File: config.mk
export PLATFORM = ihp-sg13g2
export DESIGN_NAME = msi_stim_sequencer
export DESIGN_NICKNAME = d
export VERILOG_FILES = /design/src/rtl/msi_test_pkg.sv /design/src/rtl/msi_stim_mem.sv /design/src/rtl/msi_stim_sequencer.sv
export SDC_FILE = /design/constraint.sdc
export NUM_CORES = 1
export LEC_CHECK = 0
export BUFFER_PORTS_ARGS = -buffer_cell sg13g2_buf_4
export CAP_MARGIN = 20
export CORE_MARGIN = 20
export CORE_UTILIZATION = 51
export DETAILED_ROUTE_END_ITERATION = 8
export PLACE_DENSITY_LB_ADDON = 0.1
export SKIP_LAST_GASP = 1
export SYNTH_ARGS = -nofsm -noshare
export SYNTH_HDL_FRONTEND = slang
export SYNTH_SLANG_ARGS = --single-unit
File: constraint.sdc
create_clock -name Clock -period 1.8 [get_ports Clock]
set_clock_uncertainty 0.1 [all_clocks]
set_input_delay 0.54 -clock Clock [delete_from_list [all_inputs] [get_ports Clock]]
set_output_delay 0.54 -clock Clock [all_outputs]
set_load 0.01 [all_outputs]
File: src/rtl/msi_test_pkg.sv
`default_nettype none
// ============================================================================
//  Module   : msi_test_pkg
//  Purpose  : Shared codes for the MSI directory-protocol stimulus sequencer:
//             op codes, processor ids, address/data codes and the FSM states.
//  Revision : 1.0  initial release
// ============================================================================
package msi_test_pkg;

    // Request op codes (10/11 are reserved and issued unchanged)
    localparam logic [1:0] OP_READ  = 2'b00;
    localparam logic [1:0] OP_WRITE = 2'b01;

    // Processor ids
    localparam logic [1:0] P00 = 2'd0;
    localparam logic [1:0] P01 = 2'd1;

    // Address codes
    localparam logic [3:0] A100 = 4'd1;
    localparam logic [3:0] A104 = 4'd2;
    localparam logic [3:0] A108 = 4'd3;
    localparam logic [3:0] A112 = 4'd4;
    localparam logic [3:0] A120 = 4'd5;
    localparam logic [3:0] A124 = 4'd6;
    localparam logic [3:0] A128 = 4'd7;
    localparam logic [3:0] A138 = 4'd8;

    // Data codes
    localparam logic [3:0] D08 = 4'd1;
    localparam logic [3:0] D10 = 4'd2;
    localparam logic [3:0] D20 = 4'd3;
    localparam logic [3:0] D30 = 4'd4;
    localparam logic [3:0] D40 = 4'd5;
    localparam logic [3:0] D50 = 4'd6;
    localparam logic [3:0] D78 = 4'd7;
    localparam logic [3:0] D80 = 4'd8;
    localparam logic [3:0] D90 = 4'd9;

    // Sequencer states
    typedef enum logic [1:0] {
        ST_IDLE = 2'd0,
        ST_RUN  = 2'd1,
        ST_DONE = 2'd2
    } state_e;

endpackage
`default_nettype wire

File: src/rtl/msi_stim_mem.sv
`default_nettype none
// ============================================================================
//  Module   : msi_stim_mem
//  Purpose  : Program memory for the stimulus sequencer. DEPTH x WIDTH
//             register array, synchronous write, asynchronous read.
//             Contents are not reset.
//  Revision : 1.0  initial release
// ============================================================================
module msi_stim_mem #(
    parameter int DEPTH = 16,
    parameter int IDX_W = $clog2(DEPTH),
    parameter int WIDTH = 12
) (
    input  logic             clk,
    input  logic             i_we,
    input  logic [IDX_W-1:0] i_waddr,
    input  logic [WIDTH-1:0] i_wdata,
    input  logic [IDX_W-1:0] i_raddr,
    output logic [WIDTH-1:0] o_rdata
);

    logic [WIDTH-1:0] mem_q [DEPTH];

    // Entry write; the caller has already qualified the strobe and index
    always_ff @(posedge clk) begin
        if (i_we) begin
            mem_q[i_waddr] <= i_wdata;
        end
    end

    assign o_rdata = mem_q[i_raddr];

endmodule
`default_nettype wire

File: src/rtl/msi_stim_sequencer.sv
`default_nettype none
// ============================================================================
//  Module   : msi_stim_sequencer
//  Purpose  : Programmable MSI stimulus sequencer. Issues (processor, op,
//             address, data) requests from a run-time loaded program over a
//             valid/ready handshake, with run length, done flag and abort.
//  Options  : MSI_STIM_LOOP_EN - when defined, Loop=1 wraps the run back to
//             entry 0 after the last entry instead of finishing.
//  Revision : 1.0  initial release
// ============================================================================
module msi_stim_sequencer
    import msi_test_pkg::*;
#(
    parameter int ADDR_W = 4,
    parameter int DATA_W = 4,
    parameter int PROC_W = 2,
    parameter int DEPTH  = 16,
    parameter int IDX_W  = $clog2(DEPTH)
) (
    input  logic              Clock,
    input  logic              Reset_n,
    input  logic              ProgWe,
    input  logic [IDX_W-1:0]  ProgIdx,
    input  logic [PROC_W-1:0] ProgProc,
    input  logic [1:0]        ProgOp,
    input  logic [ADDR_W-1:0] ProgAddr,
    input  logic [DATA_W-1:0] ProgData,
    input  logic [IDX_W:0]    Length,
    input  logic              Start,
    input  logic              Abort,
    input  logic              Loop,
    output logic              ReqValid,
    input  logic              ReqReady,
    output logic [PROC_W-1:0] Processor,
    output logic [1:0]        WriteOrRead,
    output logic [ADDR_W-1:0] AddressTest,
    output logic [DATA_W-1:0] DataTest,
    output logic              Busy,
    output logic              Done,
    output logic [IDX_W:0]    IssuedCount
);

    localparam int            c_req_w = PROC_W + 2 + ADDR_W + DATA_W;
    localparam logic [IDX_W:0] c_depth = (IDX_W + 1)'(DEPTH);

    state_e               state_q, state_d;
    logic [IDX_W-1:0]     idx_q, idx_d;
    logic [IDX_W:0]       len_q, len_d;
    logic [IDX_W:0]       cnt_q, cnt_d;
    logic                 valid_q, valid_d;
    logic                 done_q, done_d;
    logic [c_req_w-1:0]   req_q, req_d;

    logic                 w_we;
    logic                 w_start;
    logic                 w_last;
    logic                 w_loop;
    logic [IDX_W:0]       w_eff_len;
    logic [IDX_W:0]       w_cnt_inc;
    logic [IDX_W-1:0]     w_rd_idx;
    logic [c_req_w-1:0]   w_rd_data;

`ifdef MSI_STIM_LOOP_EN
    assign w_loop = Loop;
`else
    assign w_loop = Loop & 1'b0;
`endif

    // Program writes only land between runs and only for existing entries
    assign w_we      = ProgWe && (state_q != ST_RUN) && ({1'b0, ProgIdx} < c_depth);
    assign w_start   = Start && !ProgWe && (Length != '0);
    assign w_eff_len = (Length > c_depth) ? c_depth : Length;
    assign w_last    = ({1'b0, idx_q} == (len_q - 1'b1));
    assign w_cnt_inc = (cnt_q == '1) ? cnt_q : cnt_q + 1'b1;

    // Read address is the entry loaded on the coming edge: the next entry
    // mid-run, otherwise entry 0 (run start or loop wrap)
    assign w_rd_idx = ((state_q == ST_RUN) && !w_last) ? idx_q + 1'b1 : '0;

    msi_stim_mem #(
        .DEPTH (DEPTH),
        .IDX_W (IDX_W),
        .WIDTH (c_req_w)
    ) u_mem (
        .clk     (Clock),
        .i_we    (w_we),
        .i_waddr (ProgIdx),
        .i_wdata ({ProgProc, ProgOp, ProgAddr, ProgData}),
        .i_raddr (w_rd_idx),
        .o_rdata (w_rd_data)
    );

    // Next-state logic: start, handshake advance, wrap/finish and abort
    always_comb begin
        state_d = state_q;
        idx_d   = idx_q;
        len_d   = len_q;
        cnt_d   = cnt_q;
        valid_d = valid_q;
        done_d  = done_q;
        req_d   = req_q;
        case (state_q)
            ST_RUN: begin
                done_d = 1'b0;
                if (Abort) begin
                    state_d = ST_IDLE;
                    valid_d = 1'b0;
                end else if (valid_q && ReqReady) begin
                    cnt_d = w_cnt_inc;
                    if (!w_last) begin
                        idx_d = idx_q + 1'b1;
                        req_d = w_rd_data;
                    end else if (w_loop) begin
                        idx_d  = '0;
                        req_d  = w_rd_data;
                        done_d = 1'b1;
                    end else begin
                        state_d = ST_DONE;
                        valid_d = 1'b0;
                        done_d  = 1'b1;
                    end
                end
            end
            default: begin
                if (Abort) begin
                    state_d = ST_IDLE;
                    done_d  = 1'b0;
                end else if (w_start) begin
                    state_d = ST_RUN;
                    idx_d   = '0;
                    len_d   = w_eff_len;
                    cnt_d   = '0;
                    valid_d = 1'b1;
                    done_d  = 1'b0;
                    req_d   = w_rd_data;
                end
            end
        endcase
    end

    // State and output registers
    always_ff @(posedge Clock or negedge Reset_n) begin
        if (!Reset_n) begin
            state_q <= ST_IDLE;
            idx_q   <= '0;
            len_q   <= '0;
            cnt_q   <= '0;
            valid_q <= 1'b0;
            done_q  <= 1'b0;
            req_q   <= '0;
        end else begin
            state_q <= state_d;
            idx_q   <= idx_d;
            len_q   <= len_d;
            cnt_q   <= cnt_d;
            valid_q <= valid_d;
            done_q  <= done_d;
            req_q   <= req_d;
        end
    end

    assign ReqValid    = valid_q;
    assign Done        = done_q;
    assign IssuedCount = cnt_q;
    assign Busy        = (state_q == ST_RUN);
    assign {Processor, WriteOrRead, AddressTest, DataTest} = req_q;

endmodule
`default_nettype wire
==> results of run 1 <==
## cells by family (layout without fill, tap and decap cells)
family | count (synthesis) | count (layout) | synth area share (%)
AO/OA/AOI/OAI | 162 | 162 | 8.91
XOR/XNOR | 6 | 6 | 0.447
buffers and inverters | 125 | 280 | 4.61
flip-flops | 222 | 222 | 55.8
multiplexers | 223 | 223 | 21.1
other | 1 | 192 | 0.0372
AND/OR/NAND/NOR | 202 | 202 | 9.13
## area by class of cell
cell class / count / area, um2 / area share [%]
clock buffer: 33 / 1390 / 5.78
clock inverter: 1 / 7.26 / 0.0302
inverter: 33 / 181 / 0.756
multi-input combinational: 593 / 7780 / 32.4
sequential: 222 / 10900 / 45.3
tie: 192 / 1390 / 5.80
timing repair buffer: 213 / 2380 / 9.91
## per-stage QoR
stage          setup WS (ns)  setup TNS (ns)  total power [mW]
2_1_floorplan         0.0486               0              9.84
3_3_place_gp          -0.193           -2.32              10.5
3_5_place_dp          -0.199           -2.19              10.6
4_1_cts             -0.00139        -0.00139              14.4
5_1_grt              -0.0271         -0.0896              14.9
6_report              0.0490               0              14.4
## flip-flops by register name (all words and copies together), names as in the netlist
| signal | count |
|---|---|
| idx_q | 4 |
| IssuedCount | 5 |
| Done | 1 |
| req_q | 12 |
| u_mem.mem_q | 192 |
| len_q | 5 |
| state_q | 2 |
| ReqValid | 1 |
## per-layer routing
layer   up-vias  GRT usage [%]  wire [um]
Metal5        -              0          0
Metal4        0         0.0555        596
Metal3      101           15.7      18100
Metal2     3457           21.0      19400
Metal1     4001              -          -
## worst register-to-register path, stage by stage, from the launching register on
cell,delay (ns)
dfrbpq_1,0.19
xor2_1,0.15
nor2_1,0.06
a221oi_1,0.24
buf_1,0.14
o21ai_1,0.07
buf_2,0.13
buf_8,0.10
a221oi_1,0.16
a221oi_1,0.14
or3_1,0.16
## power by group through the flow
stage / logic [mW] / registers, mW / clock network (mW)
after CTS: 1.87 / 8.66 / 3.87
after global placement: 1.81 / 8.68 / 0
after floorplan: 1.29 / 8.56 / 0
after detailed placement: 1.84 / 8.71 / 0
final: 1.90 / 8.65 / 3.84
after global routing: 2.10 / 8.75 / 4.03
## placed cells by master (no fill, tap or decap), types with 16 or more instances in the layout
cell type	n
buf_4	65
buf_1	100
nor2_1	31
a221oi_1	29
buf_16	28
o21ai_1	57
nand2_1	64
a21oi_1	26
a22oi_1	27
dfrbpq_1	218
buf_2	29
buf_8	24
mux2_1	220
tiehi	192
inv_1	32
a21o_1	17
or3_1	16
## path summary, 6_finish.rpt
check                                       to  depth (start not counted)
worst max-delay path                  req_q[5]                         10
worst min-delay path                state_q[1]                          2
worst max register to register        req_q[5]                         10
worst min register to register      state_q[1]                          2
max in group asynchronous             req_q[1]                          2
min in group asynchronous       IssuedCount[1]                          1
## repair_timing
item                                   in CTS  in global routing
pin swaps                                   0                 18
endpoints found under the hold margin       0                  0
hold buffers                                0                  0
setup buffers                               3                 14
gates resized for setup                     3                 33
setup endpoints to repair                  10                 19
==> reports/metrics.csv, run 1 <==
metric;value;unit
hp-start;state_q[1];
die_area;0.0555;mm2
grt_max_degree;9;
cp-startpoint;idx_q[2];
grt_pass1_vias;8202;
die_w;236;um
synth_most_common_cell;dfrbpq_1;
ant_nets;0;
combPwrFrac;13.2;%
drt_pre_antenna_iters;4;
placed_cell_area;0.0223;mm2
dpl.hpwl;29300;um
r2r_start;idx_q[2];
ys_types;33;
ys_seq_area_share;55.8;%
start_kind;flop;
power.density;600;mW/mm2
nWellTaps;0;
drv_fanout;0;
setup_violations;0;
crit_top_cell;a221oi_1;
yosysTopAreaCell;dfrbpq_1;
gp_congestion;0.474;
clock_path_buffers;3;
ys_ff_latch;222;
post-route-period-util;97.3;%
rsz0062_at_grt;yes;
clkSlewWorstSetupHoldPaths;0.03;ns
crit_path_max_fanout;7;
slowest_delay;0.24;ns
maxCapViolations;0;
tritoncts;built;
p_int;11.8;mW
drive_gt1_share;13.1;%
synth_top_cells_by_count;222 x dfrbpq_1, 220 x mux2_1, 80 x buf_1;
crit_arrival;1.83;ns
cts-htree-levels;2;
r2r_slack;0.05;ns
crit_chain;xor2_1 -> nor2_1 -> a221oi_1 -> buf_1 -> o21ai_1 -> buf_2 -> buf_8 -> a221oi_1 -> a221oi_1 -> or3_1;
p_leak;1020;nW
clock_sinks;222;
clockPowerShare;26.7;%
post-place-cells;1236;
gr-usage-all-layers;9.04;%
synth_top_area_share;55.8;%
netlist_top_cells_area;dfrbpq_1 56%, mux2_1 20%, buf_1 3.0%, o21ai_1 2.7%, nand2_1 2.4%;
antenna_found_initial;0;
die_y;236;um
vias;7559;
drv_slew;0;
status;finished clean;
critPathSlowestCell;a221oi_1;
switchingPower;2.61;mW
synth_ff_type;dfrbpq_1;
num_rows;51;
crit_path_end_kind;flop;
vdd_ir_drop_max;8.88;mV
seq_power_share;60.1;%
nets;1316;
period_needed;1.75;ns
clkLatencyLatePin;0.30;ns
required;1.88;ns
cp_top_family;compound AO/OA/AOI/OAI gates;
fin_util;63.9;%
critPathKind;flop to flop;
avgSynthCellArea;20.7;um2
path_buf_inv;3;
drt_iter0_markers;340;
core-area;0.0376;mm2
tightest_slew;0.308;ns
viasPerCell;5.87;
fmax;0.571;GHz
layout.cells.non_filler;1287;
swShare;18.1;%
avgRoutedWirePerCell;29.6;um
timing.hold.ws;0.196;ns
diodes;0;
overflow;0;
syn_to_final_growth;23.2;%
hold_viol_final;0;
syn_inst;941;
drt-total-wl;38100;um
n_fill_cell;1800;
root_buffer;buf_8;
drc;0;
slew-limit-headroom;87.7;%
synth.cell_area;0.0195;mm2
hp-class;flop to flop;
cts-buffers-inserted;33;
yosysWarnings;1;
ios;48;
port_buffers;46;
start_util;51.9;%
fin_area;0.0240;mm2
grt_pass1_wl;57700;um
Note: power is estimated with default switching activity, not from simulation.
==> run 2, diff against run 1 <==
==> constraint.sdc (replaced) <==
create_clock -name Clock -period 2.1 [get_ports Clock]
set_clock_uncertainty 0.1 [all_clocks]
set_input_delay 0.63 -clock Clock [delete_from_list [all_inputs] [get_ports Clock]]
set_output_delay 0.63 -clock Clock [all_outputs]
set_load 0.1 [all_outputs]
==> run 2 against run 1 <==
Count of clock-buffer cells in the layout unchanged. Core utilization decreased by 1.4 points. Final area decreased by 2.2%. Via count decreased by 0.69%. Maximum frequency decreased by 11%. Setup slack improved by 0.091 ns. Critical path depth unchanged. Flip-flop and latch count unchanged. Hold slack got worse by 0.0030 ns. First-iteration DRC count increased by 27%. Die area unchanged. Global-route usage increased by 0.12 points. Critical path type unchanged. Largest power group unchanged.
==> reports/metrics.csv, run 2 (synthesis results as in run 1) <==
metric;value;unit
rsz0062_at_grt;no;
start_kind;flop;
post-route-period-util;93.3;%
tritoncts;built;
die_w;236;um
n_fill_cell;1837;
start_util;51.9;%
top_regs;u_mem.mem_q: 192 flops, req_q: 12 flops;
r2r-end;req_q[5];
ant_nets;0;
critPathKind;flop to flop;
layout_common_cells;222 x dfrbpq_1, 220 x mux2_1, 192 x tiehi;
drv_slew;0;
syn_to_final_growth;20.4;%
grt_pass1_wl;58000;um
drv_fanout;0;
cts-buffers-inserted;33;
hp-class;flop to flop;
nets;1289;
p_leak;1040;nW
clkSlewWorstSetupHoldPaths;0.03;ns
slew-limit-headroom;87.4;%
wl_metal2;19400;um
multi_input_area;0.00771;mm2
num_rows;51;
status;finished clean;
gr-usage-all-layers;9.16;%
vdd_ir_drop_max;18.0;mV
postCtsHoldBufs;0;
clkLatencyLatePin;0.31;ns
core-area;0.0376;mm2
largest-register;u_mem.mem_q;
die_y;236;um
vias;7507;
r2r_start;idx_q[1];
period_needed;1.96;ns
final_common_cell;dfrbpq_1;
hold_viol_final;0;
crit_path_max_fanout;7;
required;2.19;ns
route.metal4.wl;972;um
fmax;0.510;GHz
tightest_slew;0.316;ns
grt_pass1_vias;8009;
maxCapViolations;0;
crit_end;req_q[5];
nWellTaps;0;
avgRoutedWirePerCell;30.3;um
dpl.hpwl;29300;um
diodes;0;
die_area;0.0555;mm2
port_buffers;46;
crit_path_end_kind;flop;
cts-htree-levels;2;
regArea;0.0109;mm2
largest_reg_flops;192;
drc;0;
wl_metal3;17700;um
clock_sinks;222;
grt_max_degree;9;
drt-total-wl;38100;um
drive_gt1_share;10.0;%
crit_arrival;2.05;ns
ios;48;
timing.hold.ws;0.193;ns
cp-startpoint;idx_q[1];
root_buffer;buf_8;
viasPerCell;5.96;
antenna_found_initial;0;
power.density;537;mW/mm2
gp_congestion;0.472;
clock_path_buffers;3;
total_power;12.6;mW
overflow;0;
worst-r2r-cell-count;10;
r2r_slack;0.14;ns
drt_iter0_markers;432;
setup_violations;0;
tns;0;ns
drt_pre_antenna_iters;4;
## run 2: cell types whose count changed in the layout (fill, tap and decap cells not counted), sizes merged
cell,before,now
buf,246,219
## run 2: worst min path at each step
stage	start	end	slack (ns)	depth (start not counted)
3_3_place_gp	state_q[1]	state_q[1]	0.18	2
2_1_floorplan	state_q[1]	state_q[1]	0.18	2
4_1_cts	state_q[1]	state_q[1]	0.20	2
3_5_place_dp	state_q[1]	state_q[1]	0.19	2
5_1_grt	u_mem.mem_q[10][11]	u_mem.mem_q[10][11]	0.22	2
6_report	state_q[1]	state_q[1]	0.19	2
## run 2: final cells by class
class | instances | area share, %
inverters | 33 | 0.765
flip-flops and latches | 222 | 46.3
repair buffers | 186 | 8.16
clock inverters | 1 | 0.0309
multi-input cells | 593 | 32.9
clock buffers | 33 | 5.91
tie cells | 192 | 5.94
## run 2: repair_timing
item,in CTS,in global routing
setup buffers,0,7
endpoints found under the hold margin,0,0
setup endpoints to repair,0,8
gates resized for setup,0,1
## run 2: layer usage
layer | global-route usage [%] | vias to the layer above | part of all wire (%)
Metal1 | - | 3948 | -
Metal2 | 22.2 | 3411 | 51
Metal3 | 15.2 | 148 | 46
Metal4 | 0 | 0 | 2.5
Metal5 | 0 | - | 0
## run 2: critical path: stages (launching register included)
cell and delay (ns):
dfrbpq_1 0.25, nand2_1 0.13, or2_1 0.14, a21oi_1 0.21, buf_1 0.17, buf_2 0.17, mux2_1 0.20, a221oi_1 0.15
nand2b_1 0.12, a221oi_1 0.07, or3_1 0.13
## run 2: power by group
| group | switching [mW] | internal (mW) |
|---|---|---|
| logic | 0.994 | 0.903 |
| clock network | 1.19 | 2.10 |
| registers | 0.362 | 7.06 |
| total | 2.55 | 10.1 |
## run 2: stage by stage
stage	instances	worst slack (ns)	utilization, %	instance area (um2)
5_1_grt	1260	0.00564	62.5	23500
2_1_floorplan	1132	0.234	-	20900
3_5_place_dp	1219	0.0490	58.6	22000
4_1_cts	1253	0.127	62.3	23400
3_3_place_gp	1219	0.0733	58.6	22000
6_report	1260	0.140	62.5	23500
==> run 3, diff against run 2 <==
CORE_UTILIZATION = 50   (was 51)
==> run 3 against run 2 <==
Non-clock buffer count down 1. Clock power about the same. Cell count about the same. Flip-flop and latch count unchanged.
==> reports/metrics.csv, run 3 (synthesis results as in run 1) <==
metric;value;unit
largest-register;u_mem.mem_q;
nWellTaps;0;
drive_gt1_share;9.21;%
drt_pre_antenna_iters;5;
path_buf_inv;1;
post_cts_resized;0;
clock_sinks;222;
fin_ws;0.152;ns
die_y;237;um
slew-limit-headroom;81.0;%
critPathSlowestCell;a221oi_1;
final_common_cell;dfrbpq_1;
route.metal4.wl;570;um
root_buffer;buf_8;
tightest_slew;0.477;ns
antenna_found_initial;0;
clkSlewWorstSetupHoldPaths;0.03;ns
grt_max_degree;9;
slowest_delay;0.31;ns
p_leak;1060;nW
gp_congestion;0.465;
wl_metal2;19800;um
dpl.hpwl;29800;um
crit_path_end_kind;flop;
fmax;0.513;GHz
drv_fanout;0;
grt_pass1_vias;8010;
period_needed;1.95;ns
power.density;537;mW/mm2
die_w;237;um
cts-buffers-inserted;33;
start_util;51.3;%
ant_nets;0;
hp-class;flop to flop;
post-route-period-util;92.8;%
nets;1288;
num_rows;51;
overflow;0;
top_regs;u_mem.mem_q: 192 flops, req_q: 12 flops;
vdd_ir_drop_max;9.77;mV
setup_violations;0;
cp_top_family;simple AND/OR/NAND/NOR gates;
core-area;0.0380;mm2
crit_arrival;2.03;ns
largest_reg_flops;192;
die_area;0.0564;mm2
clock_path_buffers;3;
topRoutingLayerUsed;Metal5;
place_ws;-0.0487;ns
grt_pass1_wl;57500;um
avgRoutedWirePerCell;30.2;um
required;2.18;ns
vias;7429;
cts-htree-levels;2;
rsz0062_at_grt;no;
clkLatencyLatePin;0.30;ns
syn_to_final_growth;20.3;%
critPathKind;flop to flop;
n_fill_cell;1914;
maxCapViolations;0;
drv_slew;0;
crit_chain;xor2_1 -> nor2_1 -> a221oi_1 -> or2_1 -> a21oi_1 -> or2_1 -> buf_2 -> a221oi_1 -> or3_1;
postCtsHoldBufs;0;
drt-total-wl;38000;um
tritoncts;built;
drt_iter0_markers;292;
gr-usage-all-layers;8.98;%
hold_viol_final;0;
total_power;12.6;mW
drc;0;
wl_metal3;17700;um
layout_common_cells;222 x dfrbpq_1, 220 x mux2_1, 192 x tiehi;
crit_path_max_fanout;6;
ios;48;
start_kind;flop;
viasPerCell;5.90;
diodes;0;
postCtsSetupRepairBufs;0;
port_buffers;46;
status;finished clean;
[run 3: path summary, 6_finish.rpt]
path,start,depth (start not counted),to,slack (ns)
max in group asynchronous,Reset_n,2,req_q[7],1.10
worst min-delay path,state_q[1],2,state_q[1],0.19
worst max register to register,idx_q[2],9,req_q[3],0.15
min in group asynchronous,Reset_n,1,len_q[4],0.44
worst min register to register,state_q[1],2,state_q[1],0.19
worst max-delay path,idx_q[2],9,req_q[3],0.15
[run 3: worst reg2reg max path, delay by kind of cell, from the launching register on]
kind,cells,stage delay [ns]
AOI/OAI and AO/OA,3,0.57
buffers and inverters,1,0.14
xor gates and xnor gates,1,0.16
and+or+nand+nor,4,0.66
DFF,1,0.21
[run 3: area by class of cell]
cell class / instances / area (um2) / share of cell area [%]
clock buffer: 33 / 1390 / 5.92
tie: 192 / 1390 / 5.94
inverter: 33 / 180 / 0.766
clock inverter: 1 / 7.26 / 0.0309
multi-input combinational: 593 / 7710 / 32.9
timing repair buffer: 185 / 1900 / 8.09
sequential: 222 / 10900 / 46.4
[run 3: power by group]
group / internal, mW / switching [mW] / total [mW]
Combinational: 0.895 / 0.997 / 1.89
Sequential: 7.06 / 0.362 / 7.42
Clock: 2.10 / 1.17 / 3.28
[run 3: metrics by stage]
stage / hold slack (ns) / cell area, um2 / util, % / setup TNS (ns) / std cells
floorplan: 0.175 / 20900 / - / 0 / 1132
global placement: 0.182 / 22100 / 58.0 / -0.0960 / 1225
detailed placement: 0.191 / 22100 / 58.0 / -0.294 / 1225
CTS: 0.199 / 23500 / 61.7 / 0 / 1259
global route: 0.206 / 23500 / 61.7 / 0 / 1259
finish: 0.194 / 23500 / 61.7 / 0 / 1259
[run 3: routing by layer]
layer   vias to the layer above  track usage, %
Metal1                     3947               -
Metal5                        -               0
Metal2                     3389            21.1
Metal3                       91            15.4
Metal4                        2          0.0311
